`config.mk`:
```
export PLATFORM = asap7
export DESIGN_NAME = tri_scan_sequencer
export DESIGN_NICKNAME = d
export VERILOG_FILES = /design/src/rtl/tri_scan_sequencer.sv
export SDC_FILE = /design/constraint.sdc
export NUM_CORES = 1
export LEC_CHECK = 0
export BUFFER_PORTS_ARGS = -buffer_cell BUFx2_ASAP7_75t_R
export CORE_UTILIZATION = 47
export CORNER = TC
export CTS_CLUSTER_DIAMETER = 50
export DETAILED_ROUTE_END_ITERATION = 8
export GPL_TIMING_DRIVEN = 0
export PLACE_DENSITY = 0.66
export SYNTH_ARGS = -nofsm -noshare
export SYNTH_HDL_FRONTEND = slang
export SYNTH_SLANG_ARGS = --single-unit
```
`constraint.sdc`:
```
# times in ps, capacitances in fF
create_clock -name clk_in -period 1041 [get_ports clk_in]
set_clock_uncertainty 5 [all_clocks]
set_input_delay 52.05 -clock clk_in [delete_from_list [all_inputs] [get_ports clk_in]]
set_output_delay 52.05 -clock clk_in [all_outputs]
set_load 2 [all_outputs]
```
`src/rtl/tri_scan_sequencer.sv`:
```
// Triangle rasterization controller: computes a screen-clamped bounding box, scans it
// in raster order against the point checker and streams out the inside pixels.
module tri_scan_sequencer #(
    parameter int SYS_BIT_WIDTH = 10,
    parameter int SCREEN_W      = 320,
    parameter int SCREEN_H      = 180,
    parameter int FIFO_DEPTH    = 16
) (
    input  logic                       clk_in,
    input  logic                       rst_n,
    input  logic                       tri_valid_in,
    output logic                       tri_ready_out,
    input  logic [6*SYS_BIT_WIDTH-1:0] tri_vertices_in,
    output logic [6*SYS_BIT_WIDTH-1:0] check_vertices_out,
    output logic                       check_valid_out,
    output logic [SYS_BIT_WIDTH-1:0]   check_x_out,
    output logic [SYS_BIT_WIDTH-1:0]   check_y_out,
    input  logic                       check_valid_in,
    input  logic                       check_inside_in,
    output logic                       frag_valid_out,
    input  logic                       frag_ready_in,
    output logic [SYS_BIT_WIDTH-1:0]   frag_x_out,
    output logic [SYS_BIT_WIDTH-1:0]   frag_y_out,
    output logic                       busy_out,
    output logic                       done_out,
    output logic [2*SYS_BIT_WIDTH-1:0] frag_count_out
);
    localparam int W  = SYS_BIT_WIDTH;
    localparam int AW = $clog2(FIFO_DEPTH);

    localparam logic [1:0] S_IDLE  = 2'd0;
    localparam logic [1:0] S_BBOX  = 2'd1;
    localparam logic [1:0] S_SCAN  = 2'd2;
    localparam logic [1:0] S_DRAIN = 2'd3;

    localparam logic [W-1:0]  X_LAST = W'(SCREEN_W - 1);
    localparam logic [W-1:0]  Y_LAST = W'(SCREEN_H - 1);
    localparam logic [AW:0]   FULL_OCC = (AW+1)'(FIFO_DEPTH);

    logic [1:0]     state;
    logic [6*W-1:0] vert_q;
    logic [W-1:0]   x, y, min_x_q, max_x_q, max_y_q;
    logic [AW:0]    wr_ptr, res_ptr, rd_ptr;
    logic [2*W-1:0] frag_count;
    logic           done_q;

    logic [W-1:0] fifo_x  [FIFO_DEPTH];
    logic [W-1:0] fifo_y  [FIFO_DEPTH];
    logic         fifo_in [FIFO_DEPTH];

    function automatic logic [W-1:0] min3(input logic [W-1:0] a, b, c);
        logic [W-1:0] m;
        m = (a < b) ? a : b;
        return (c < m) ? c : m;
    endfunction

    function automatic logic [W-1:0] max3(input logic [W-1:0] a, b, c);
        logic [W-1:0] m;
        m = (a > b) ? a : b;
        return (c > m) ? c : m;
    endfunction

    logic [W-1:0] ax, ay, bx, by, cx, cy;
    logic [W-1:0] bb_min_x, bb_min_y, bb_max_x, bb_max_y;
    logic         bb_off;

    always_comb begin
        ax = vert_q[6*W-1 -: W];
        ay = vert_q[5*W-1 -: W];
        bx = vert_q[4*W-1 -: W];
        by = vert_q[3*W-1 -: W];
        cx = vert_q[2*W-1 -: W];
        cy = vert_q[W-1 -: W];
        bb_min_x = min3(ax, bx, cx);
        bb_min_y = min3(ay, by, cy);
        bb_max_x = max3(ax, bx, cx);
        bb_max_y = max3(ay, by, cy);
        if (bb_max_x > X_LAST) bb_max_x = X_LAST;
        if (bb_max_y > Y_LAST) bb_max_y = Y_LAST;
        bb_off = (bb_min_x > X_LAST) || (bb_min_y > Y_LAST);
    end

    logic [AW:0] occupancy;
    logic        issue, res_wr, head_resolved, head_inside, pop, frag_fire, accept;

    always_comb begin
        occupancy     = wr_ptr - rd_ptr;
        accept        = (state == S_IDLE) && tri_valid_in;
        issue         = (state == S_SCAN) && (occupancy != FULL_OCC);
        res_wr        = check_valid_in && (res_ptr != wr_ptr);
        head_resolved = (rd_ptr != res_ptr);
        head_inside   = fifo_in[rd_ptr[AW-1:0]];
        frag_fire     = head_resolved && head_inside && frag_ready_in;
        // Outside heads retire on their own; inside heads wait for the consumer.
        pop           = head_resolved && (!head_inside || frag_ready_in);
    end

    always_ff @(posedge clk_in or negedge rst_n) begin
        if (!rst_n) begin
            state      <= S_IDLE;
            vert_q     <= '0;
            x          <= '0;
            y          <= '0;
            min_x_q    <= '0;
            max_x_q    <= '0;
            max_y_q    <= '0;
            wr_ptr     <= '0;
            res_ptr    <= '0;
            rd_ptr     <= '0;
            frag_count <= '0;
            done_q     <= 1'b0;
        end else begin
            done_q <= (state == S_DRAIN) && (occupancy == '0);
            case (state)
                S_IDLE: if (tri_valid_in) begin
                    vert_q <= tri_vertices_in;
                    state  <= S_BBOX;
                end
                S_BBOX: begin
                    min_x_q <= bb_min_x;
                    max_x_q <= bb_max_x;
                    max_y_q <= bb_max_y;
                    x       <= bb_min_x;
                    y       <= bb_min_y;
                    state   <= bb_off ? S_DRAIN : S_SCAN;
                end
                S_SCAN: if (issue) begin
                    if (x == max_x_q) begin
                        x <= min_x_q;
                        y <= y + 1'b1;
                        if (y == max_y_q) state <= S_DRAIN;
                    end else begin
                        x <= x + 1'b1;
                    end
                end
                default: if (occupancy == '0) state <= S_IDLE;
            endcase
            if (issue)  wr_ptr  <= wr_ptr + 1'b1;
            if (res_wr) res_ptr <= res_ptr + 1'b1;
            if (pop)    rd_ptr  <= rd_ptr + 1'b1;
            if (accept)         frag_count <= '0;
            else if (frag_fire) frag_count <= frag_count + 1'b1;
        end
    end

    // Entry storage needs no reset: pointers alone define which entries are live.
    always_ff @(posedge clk_in) begin
        if (issue) begin
            fifo_x[wr_ptr[AW-1:0]] <= x;
            fifo_y[wr_ptr[AW-1:0]] <= y;
        end
        if (res_wr) fifo_in[res_ptr[AW-1:0]] <= check_inside_in;
    end

    assign tri_ready_out      = (state == S_IDLE);
    assign busy_out           = (state != S_IDLE);
    assign done_out           = done_q;
    assign check_vertices_out = vert_q;
    assign check_valid_out    = issue;
    assign check_x_out        = x;
    assign check_y_out        = y;
    assign frag_valid_out     = head_resolved && head_inside;
    assign frag_x_out         = fifo_x[rd_ptr[AW-1:0]];
    assign frag_y_out         = fifo_y[rd_ptr[AW-1:0]];
    assign frag_count_out     = frag_count;
endmodule

```
==> results of run 1 <==
## cells by family (layout without fill, tap and decap cells)
kind of cell             count (synthesis)  count (layout)
AO/OA/AOI/OAI                         1040            1040
XOR/XNOR                                88              88
adder cells (fa/ha/maj)                 10              10
buffers and inverters                  577             947
flip-flops                             481             481
other                                    1             145
AND/OR/NAND/NOR                        979             979
## layout make-up
type                            instances  area [um2]  share of cell area
Clock inverter                         15        2.51             0.00553
Tap cell                              271        7.90              0.0174
Sequential cell                       481         153               0.337
Buffer                                273        21.2              0.0467
Tie cell                              145        6.34              0.0140
Timing Repair Buffer                  322        24.2              0.0534
Inverter                              304        13.4              0.0296
Clock buffer                           33        9.20              0.0203
Multi-Input combinational cell       2117         216               0.476
## sequential cells by signal, summed over array words and instances (netlist names)
register	flops
max_y_q	8
check_y_out	10
max_x_q	9
frag_count_out	20
state	2
fifo_y	160
check_x_out	10
done_out	1
min_x_q	10
rd_ptr	5
res_ptr	5
check_vertices_out	60
fifo_x	160
fifo_in	16
wr_ptr	5
## metal layers
metal | vias up | routed length [um] | GRT usage
M1 | 11500 | - | -
M2 | 17100 | 4010 | 0.298
M3 | 1777 | 5480 | 0.281
M4 | 146 | 1030 | 0.0270
M5 | 2 | 156 | 0.0123
M6 | 0 | 0 | 0
M7 | - | 0 | 0
## per-stage QoR
stage | hold WS [ps] | power, mW | util | instance area, um2
final | 6.85 | 4.41 | 0.532 | 453
after global routing | 4.74 | 4.56 | 0.532 | 453
after CTS | 1.74 | 4.40 | 0.532 | 453
after detailed placement | 52.8 | 4.00 | 0.507 | 432
after global placement | 51.7 | 3.99 | 0.506 | 431
after floorplan | 25.9 | 3.53 | - | 410
## synthesized netlist by cell type, drive strengths merged (17+ instances only)
library cell,instances,area share
OR2,24,0.0052
NOR2,75,0.016
AND3,56,0.012
XOR2,29,0.012
AO21,252,0.055
AOI21,31,0.0090
AND2,128,0.028
OR3,110,0.024
NAND2,533,0.12
AO221,17,0.0061
DFFASRHQN,145,0.14
XNOR2,59,0.024
DFFHQN,336,0.24
BUF,273,0.052
INV,304,0.033
OR4,17,0.0043
OA211,188,0.054
OA21,416,0.11
AO22,23,0.0076
OAI21,39,0.011
## worst reg2reg max path, stage delays in order (launching register included)
cell,delay [ps]
DFFASRHQNx1,55
BUFx2,29
BUFx2,38
INVx1,27
OA211x2,45
AO21x1,24
MAJx2,29
MAJx2,29
XNOR2x2,38
AO21x1,43
NOR2x1,47
AND2x2,39
BUFx2,36
NAND2x1,71
BUFx2,57
OA21x2,39
## power groups by stage
stage	clock (mW)	combinational [mW]	sequential, mW
final	0.400	2.84	1.18
after global placement	0	2.80	1.20
after CTS	0.402	2.82	1.18
after floorplan	0	2.35	1.18
after global routing	0.417	2.95	1.19
after detailed placement	0	2.81	1.20
## final timing paths
kind                                          end           start  depth (start not counted)
max                                  fifo_y[1][6]       rd_ptr[0]                         15
min                                    res_ptr[0]  check_valid_in                          4
max reg2reg                          fifo_y[1][6]       rd_ptr[0]                         15
min reg2reg                            min_x_q[7]      min_x_q[7]                          1
max in group asynchronous  check_vertices_out[11]           rst_n                          6
min in group asynchronous  check_vertices_out[25]           rst_n                          5
## cells in the final DEF (no fill, tap or decap), drive strengths merged
cell type and instances:
INV 314, OA222 2, OA211 188, OR4 17, NOR2 75, AOI21 31, OR3 110, OA31 2
TIEHI 145, XNOR2 59, DFFASRHQN 145, AOI211 15, AOI22 9, DFFHQN 336, AO221 17, OA221 2
XOR2 29, AOI221 6, NAND2 533, OAI21 39, OR2 24, AO32 12, AND5 5, AND4 13
AO31 5, AO21 252, BUF 628, AO222 1, NAND3 8, CKINVDC 5, OAI22 5, MAJ 10
OA22 8, OA21 416, NOR3 2, AO22 23, AND3 56, AO211 7, OR5 8, AND2 128
==> results.yml, run 1 <==
run_status:
  outcome: "completed"
synth:
  ys_async_sr_fraction: 0.301
  synthCells: 3176
  synth_comb_area_leader: "compound AO/OA/AOI/OAI gates"
  synthAdderAreaFrac: 0.00325
  avgSynthCellArea_um2: 0.127
  syn_area_um2: 403
  synthSimpleGateAreaFrac: 0.217
  synth_cell_types: 50
  yosys_register_bits: 481
  synth-seq-area-share: 0.379
  yosys_warnings: 1
  synth_xor_area_frac: 0.0351
  synth_ff_type: "DFFHQNx1"
  synth_compound_area_frac: 0.280
global_route:
  grt_use_total: 0.128
  grt_start_max_net_pins: 55
  overflow: 0
  grt_pass1_vias: 26600
  grt_pass1_wl_mm: 15.6
detailed_routing:
  ant_nets: 0
  via_per_inst: 7.70
  first_pass_iters: 4
  route.detailed.drc: 0
  wirelength_mm: 10.7
  wl_per_cell_um: 2.70
  num_vias: 30500
  drt-initial-drc-count: 545
power_and_ir_drop:
  seqPwrFrac: 0.267
  power.share.switching: 0.419
  powerDensity_nw_per_um2: 9740
  pwr-share-clk: 0.091
  p_sw_mw: 1.85
  vdd_drop_max_uv: 3400
  p_leak_nw: 358
  internal_power_mw: 2.57
  p_comb_frac: 0.643
clock_network:
  tritoncts.num_buffers: 27
  cts-htree-levels: 1
  clock_tree.root_cell: "BUFx8"
  clkLatencyLatePin_ps: 104
  clk_pin_slew_ps: 18
  ctsResizeCount: 0
  hold_buffers: 130
  clockBufferDepth: 3
  postCtsSetupBuffers: 0
  cts.sinks: 481
  cts_tree: "done"
cells_and_area:
  fillers: 4732
  layout-drive-gt1-share: 0.414
  fin_nets: 3737
  fin_cells: 3961
  antenna_cells: 0
  area.growth.synth_to_final_pct: 12.4
sta:
  fin_crit_ps: 661
  hold_viol: 0
  fmax_mhz: 1510
  rsz0062_at_grt: "no"
  worst_pin_slew_ps: 205
  fin_ws_ps: 380
  slew_viol_final: 0
  slew_headroom: 0.358
  fin_crit_sh: 0.635
  setup-tns-final_ps: 0
  setup_viol: 0
worst_hold_path:
  hold_path_class: "input port to register"
place:
  portBuffers: 190
  place_inst: 3783
  place.gp.congestion: 0.602
  place.detailed.hpwl_mm: 8.06
  place_ws_ps: 386
floorplanning:
  ios: 191
  die-area_um2: 979
  fp.dieW_um: 31.3
  die_y_um: 31.3
  rows: 108
  core_um2: 852
  start_util: 0.473
critical_path:
  r2r_setup_slack_ps: 380
  cp.arrival_ps: 745
  cp-start-kind: "register"
  worst_setup_path_end_kind: "register"
  path_max_fanout: 10
  slowest_stage: "NAND2x1"
  slowest_delay_ps: 67
  cp_num_buf_inv: 5
  cp_top_family: "buffers and inverters"
  crit_chain: "BUFx2, BUFx2, INVx1, OA211x2, AO21x1, MAJx2, MAJx2, XNOR2x2, AO21x1, NOR2x1, AND2x2, BUFx2, NAND2x1, BUFx2, OA21x2"
  path_class: "register to register"
  cp.required_ps: 1125
  crit_top_cell: "BUFx2"
job:
  drv_cap: 0
(Power assumes the default switching activity.)
==> run 2: changes to the inputs <==
Settings changed: ABC_AREA from default to 1.
Clock period 1041 ps to 645 ps, I/O delays scaled along.
==> results.yml, run 2 <==
critical_path:
  cp_num_buf_inv: 6
  r2r-start: "check_vertices_out[22]"
  slowest_delay_ps: 56
  path_class: "register to output pin"
  cp.required_ps: 608
  crit_chain: "BUFx2, NOR2x1, INVx1, BUFx2, BUFx2, BUFx2, OA211x2, OR3x1, NAND2x1, BUFx2"
  cp_top_family: "buffers and inverters"
  path_max_fanout: 10
  cp.arrival_ps: 568
  crit_start: "rd_ptr[1]"
  cp-start-kind: "register"
  slowest_stage: "DFFASRHQNx1"
  worst_setup_path_end_kind: "output pin"
  crit_top_cell: "BUFx2"
clock_network:
  clkLatencyLatePin_ps: 108
  tritoncts.num_buffers: 28
  clock_tree.root_cell: "BUFx8"
  clockBufferDepth: 3
  cts.sinks: 481
  cts-htree-levels: 1
  cts_tree: "done"
  clk_pin_slew_ps: 19
place:
  place.gp.congestion: 0.600
  portBuffers: 190
  place.detailed.hpwl_mm: 7.89
sta:
  rsz0062_at_grt: "no"
  hold_viol: 0
  fin_hold_ws_ps: 7.07
  slew_viol_final: 0
  fmax_mhz: 1650
  fin_crit_sh: 0.939
  fin_crit_ps: 605
  worst_pin_slew_ps: 216
  slew_headroom: 0.325
  setup_viol: 0
  setup-tns-final_ps: 0
cells_and_area:
  fin_nets: 3856
  layout-drive-gt1-share: 0.364
  area.growth.synth_to_final_pct: 15.2
  final_common_cell: "BUFx2"
  final_cell_mix: "670 x BUFx2, 563 x NAND2x1, 397 x OA21x2"
  antenna_cells: 0
global_route:
  grt_pass1_vias: 26800
  overflow: 0
  grt_use_total: 0.134
  grt_start_max_net_pins: 53
  grt_pass1_wl_mm: 16.1
floorplanning:
  core_um2: 842
  rows: 107
  die_y_um: 31.2
  ios: 191
  start_util: 0.476
  fp.dieW_um: 31.2
  die-area_um2: 974
synth:
  synth-seq-area-share: 0.381
  yosysTopAreaCellShare: 0.244
  synth_top_cells_by_count: "563 x NAND2x1, 397 x OA21x2, 366 x AO21x1"
  avgSynthCellArea_um2: 0.127
  synth_largest_area_cell: "DFFHQNx1"
  yosys_register_bits: 481
  synth_ff_type: "DFFHQNx1"
  synth_area_leaders: "DFFHQNx1 24%, DFFASRHQNx1 14%, NAND2x1 12%"
  synth_most_common_cell: "NAND2x1"
  yosys_warnings: 1
  syn_area_um2: 401
  ys_async_sr_fraction: 0.301
  synth_cell_types: 44
  synthCells: 3165
worst_hold_path:
  hold_path_class: "input port to register"
  hold_start: "frag_ready_in"
detailed_routing:
  wirelength_mm: 11.1
  route.detailed.drc: 0
  num_vias: 30800
  ant_nets: 0
  drt-initial-drc-count: 579
  wl_per_cell_um: 2.72
  first_pass_iters: 4
  via_per_inst: 7.54
run_status:
  outcome: "completed"
job:
  drv_cap: 0
==> run 2: metrics by stage <==
stage / cell area, um2 / instances / setup WS, ps / util
2_1_floorplan: 407 / 3309 / 90.0 / -
3_3_place_gp: 429 / 3767 / 44.8 / 0.509
3_5_place_dp: 430 / 3769 / 40.8 / 0.510
4_1_cts: 462 / 4079 / 37.3 / 0.548
5_1_grt: 462 / 4080 / 11.9 / 0.548
6_report: 462 / 4080 / 39.6 / 0.548
==> run 2: final timing paths <==
kind,end,slack (ps),depth (start not counted)
max,frag_x_out[2],40,10
min,frag_count_out[9],7,6
max reg2reg,max_y_q[3],40,22
min reg2reg,check_y_out[5],58,1
max in group asynchronous,frag_count_out[10],508,7
min in group asynchronous,check_vertices_out[33],9,6
==> run 2: cell type report <==
type | count | area, um2
buffer | 249 | 19.7
fill | 4501 | 381
tap | 268 | 7.81
clock inverter | 10 | 1.50
tie | 145 | 6.34
timing repair buffer | 451 | 33.6
clock buffer | 42 | 11.6
multi-input combinational | 2185 | 217
sequential | 481 | 153
inverter | 249 | 11.2
==> run 2: routing by layer <==
| metal | GRT usage | vias to the layer above | share of wire | wire, um |
|---|---|---|---|---|
| M7 | 0 | - | 0 | 0 |
| M6 | 0 | 0 | 0 | 0 |
| M5 | 0.0186 | 2 | 0.022 | 239 |
| M4 | 0.0289 | 206 | 0.098 | 1080 |
| M3 | 0.290 | 1828 | 0.51 | 5610 |
| M2 | 0.312 | 17300 | 0.37 | 4150 |
| M1 | - | 11500 | - | - |
==> run 2: cells by family (layout without fill, tap and decap cells) <==
logic type	Yosys count	count (layout)	share of synthesized area
other	1	145	0.000109
adders and majority gates	6	6	0.00196
AOI/OAI and AO/OA	1082	1082	0.277
buffers and inverters	498	1001	0.0772
DFF	481	481	0.381
and+or+nand+nor	1028	1028	0.235
xor gates and xnor gates	69	69	0.0278
==> run 2: worst register-to-register path, delay by kind of cell, from the launching register on <==
kind | cells | stage delay (ps)
AO/OA/AOI/OAI | 6 | 145
XOR/XNOR | 1 | 38
buffers and inverters | 5 | 115
flip-flops | 1 | 60
AND/OR/NAND/NOR | 10 | 222
==> run 2: repair_timing <==
item,in CTS,in global routing
endpoints found under the setup margin,0,0
setup buffers,0,0
endpoints found under the hold margin,139,1
resized for setup,0,0
hold buffers,258,1
Power of run 2 is not shown: default switching activity piles up to over one toggle a cycle in this logic, so the estimate is an artifact.
==> run 3: changes to the inputs <==
Settings changed: SETUP_SLACK_MARGIN from default to 40.0.
==> results.yml, run 3 (same netlist as run 2, synthesis figures left out) <==
place:
  place_inst: 3769
  place.gp.congestion: 0.600
  place.detailed.hpwl_mm: 7.89
  place_ws_ps: 40.8
  portBuffers: 190
clock_network:
  clk_pin_slew_ps: 19
  cts-htree-levels: 1
  clkLatencyLatePin_ps: 108
  cts.sinks: 481
  clock_tree.root_cell: "BUFx8"
  clockBufferDepth: 3
  tritoncts.num_buffers: 28
  cts_tree: "done"
sta:
  fin_hold_ws_ps: 5.43
  setup-tns-final_ps: 0
  fin_crit_sh: 0.901
  hold_viol: 0
  fin_crit_ps: 581
  rsz0062_at_grt: "no"
  slew_headroom: 0.358
  fmax_mhz: 1720
  fin_ws_ps: 64.1
  setup_viol: 0
  slew_viol_final: 0
  worst_pin_slew_ps: 206
critical_path:
  cp.required_ps: 608
  cp_num_buf_inv: 6
  path_max_fanout: 10
  cp.arrival_ps: 544
  worst_setup_path_end_kind: "output pin"
  slowest_delay_ps: 56
  cp_top_family: "buffers and inverters"
  crit_top_cell: "BUFx2"
  cp-start-kind: "register"
  slowest_stage: "DFFASRHQNx1"
  crit_chain: "BUFx2, NOR2x2, INVx1, BUFx2, BUFx2, BUFx2, OA211x2, AO21x1, NAND2x1, BUFx2"
  path_class: "register to output pin"
cells_and_area:
  final_common_cell: "BUFx2"
  layout-drive-gt1-share: 0.367
  final_cell_mix: "670 x BUFx2, 563 x NAND2x1, 397 x OA21x2"
  fin_nets: 3870
  fin_cells: 4094
  antenna_cells: 0
  area.growth.synth_to_final_pct: 15.5
floorplanning:
  core_um2: 842
  rows: 107
  start_util: 0.476
  die_y_um: 31.2
  ios: 191
  fp.dieW_um: 31.2
  die-area_um2: 974
worst_hold_path:
  hold_path_class: "input port to register"
detailed_routing:
  wirelength_mm: 11.1
  num_vias: 30900
  wl_per_cell_um: 2.71
  route.detailed.drc: 0
  first_pass_iters: 4
  ant_nets: 0
  via_per_inst: 7.55
  drt-initial-drc-count: 625
job:
  drv_cap: 0
global_route:
  grt_pass1_wl_mm: 16.1
  overflow: 0
  grt_start_max_net_pins: 53
  grt_use_total: 0.134
  grt_pass1_vias: 26800
run_status:
  outcome: "completed"
## run 3: layout make-up
type	count	area [um2]
fill	4502	379
multi-input combinational	2185	217
sequential	481	153
timing repair buffer	465	34.9
buffer	249	19.8
clock buffer	42	11.6
inverter	249	11.2
tap	268	7.81
tie	145	6.34
clock inverter	10	1.50
## run 3: final timing paths
kind / startpoint / endpoint / slack [ps] / cells after the start
max reg2reg: check_vertices_out[32] / check_x_out[7] / 64 / 21
max: rd_ptr[1] / frag_y_out[3] / 64 / 10
min: frag_ready_in / frag_count_out[9] / 5 / 6
min in group asynchronous: rst_n / check_vertices_out[33] / 8 / 6
max in group asynchronous: rst_n / frag_count_out[10] / 523 / 7
min reg2reg: check_y_out[5] / check_y_out[5] / 58 / 1
## run 3: stage by stage
stage	cell area [um2]	utilization
2_1_floorplan	407	-
3_3_place_gp	429	0.509
3_5_place_dp	430	0.510
4_1_cts	462	0.548
5_1_grt	463	0.550
6_report	463	0.550
## run 3: worst reg2reg max path, stage delays in order, from the launching register on
cell         delay [ps]
DFFASRHQNx1          73
BUFx3                30
XOR2x2               34
NOR2x1               12
NAND2x1              16
NOR2x1               15
AOI21x1              32
NAND2x1              18
BUFx2                40
NOR2x1               17
AO21x1               30
AND2x2               27
INVx1                 7
MAJx2                25
INVx1                25
AOI21x1              36
BUFx3                41
NAND2x1              17
NAND2x1              16
INVx1                18
AOI21x1              13
OAI21x1              14
## run 3: layer usage
layer	vias up	global-route usage	wire [um]	share of wire
M1	11500	-	-	-
M2	17300	0.312	4130	0.37
M3	1897	0.290	5600	0.51
M4	197	0.0289	1120	0.10
M5	2	0.0186	240	0.022
M6	0	0	0	0
M7	-	0	0	0
## run 3: repair_timing
item / in CTS / in global routing
setup buffers: 2 / 12
pin swaps: 0 / 2
endpoints found under the setup margin: 3 / 41
hold endpoints to repair: 139 / 1
gates resized for setup: 1 / 3
hold buffers: 258 / 1
Power of run 3 is left out for the same reason.
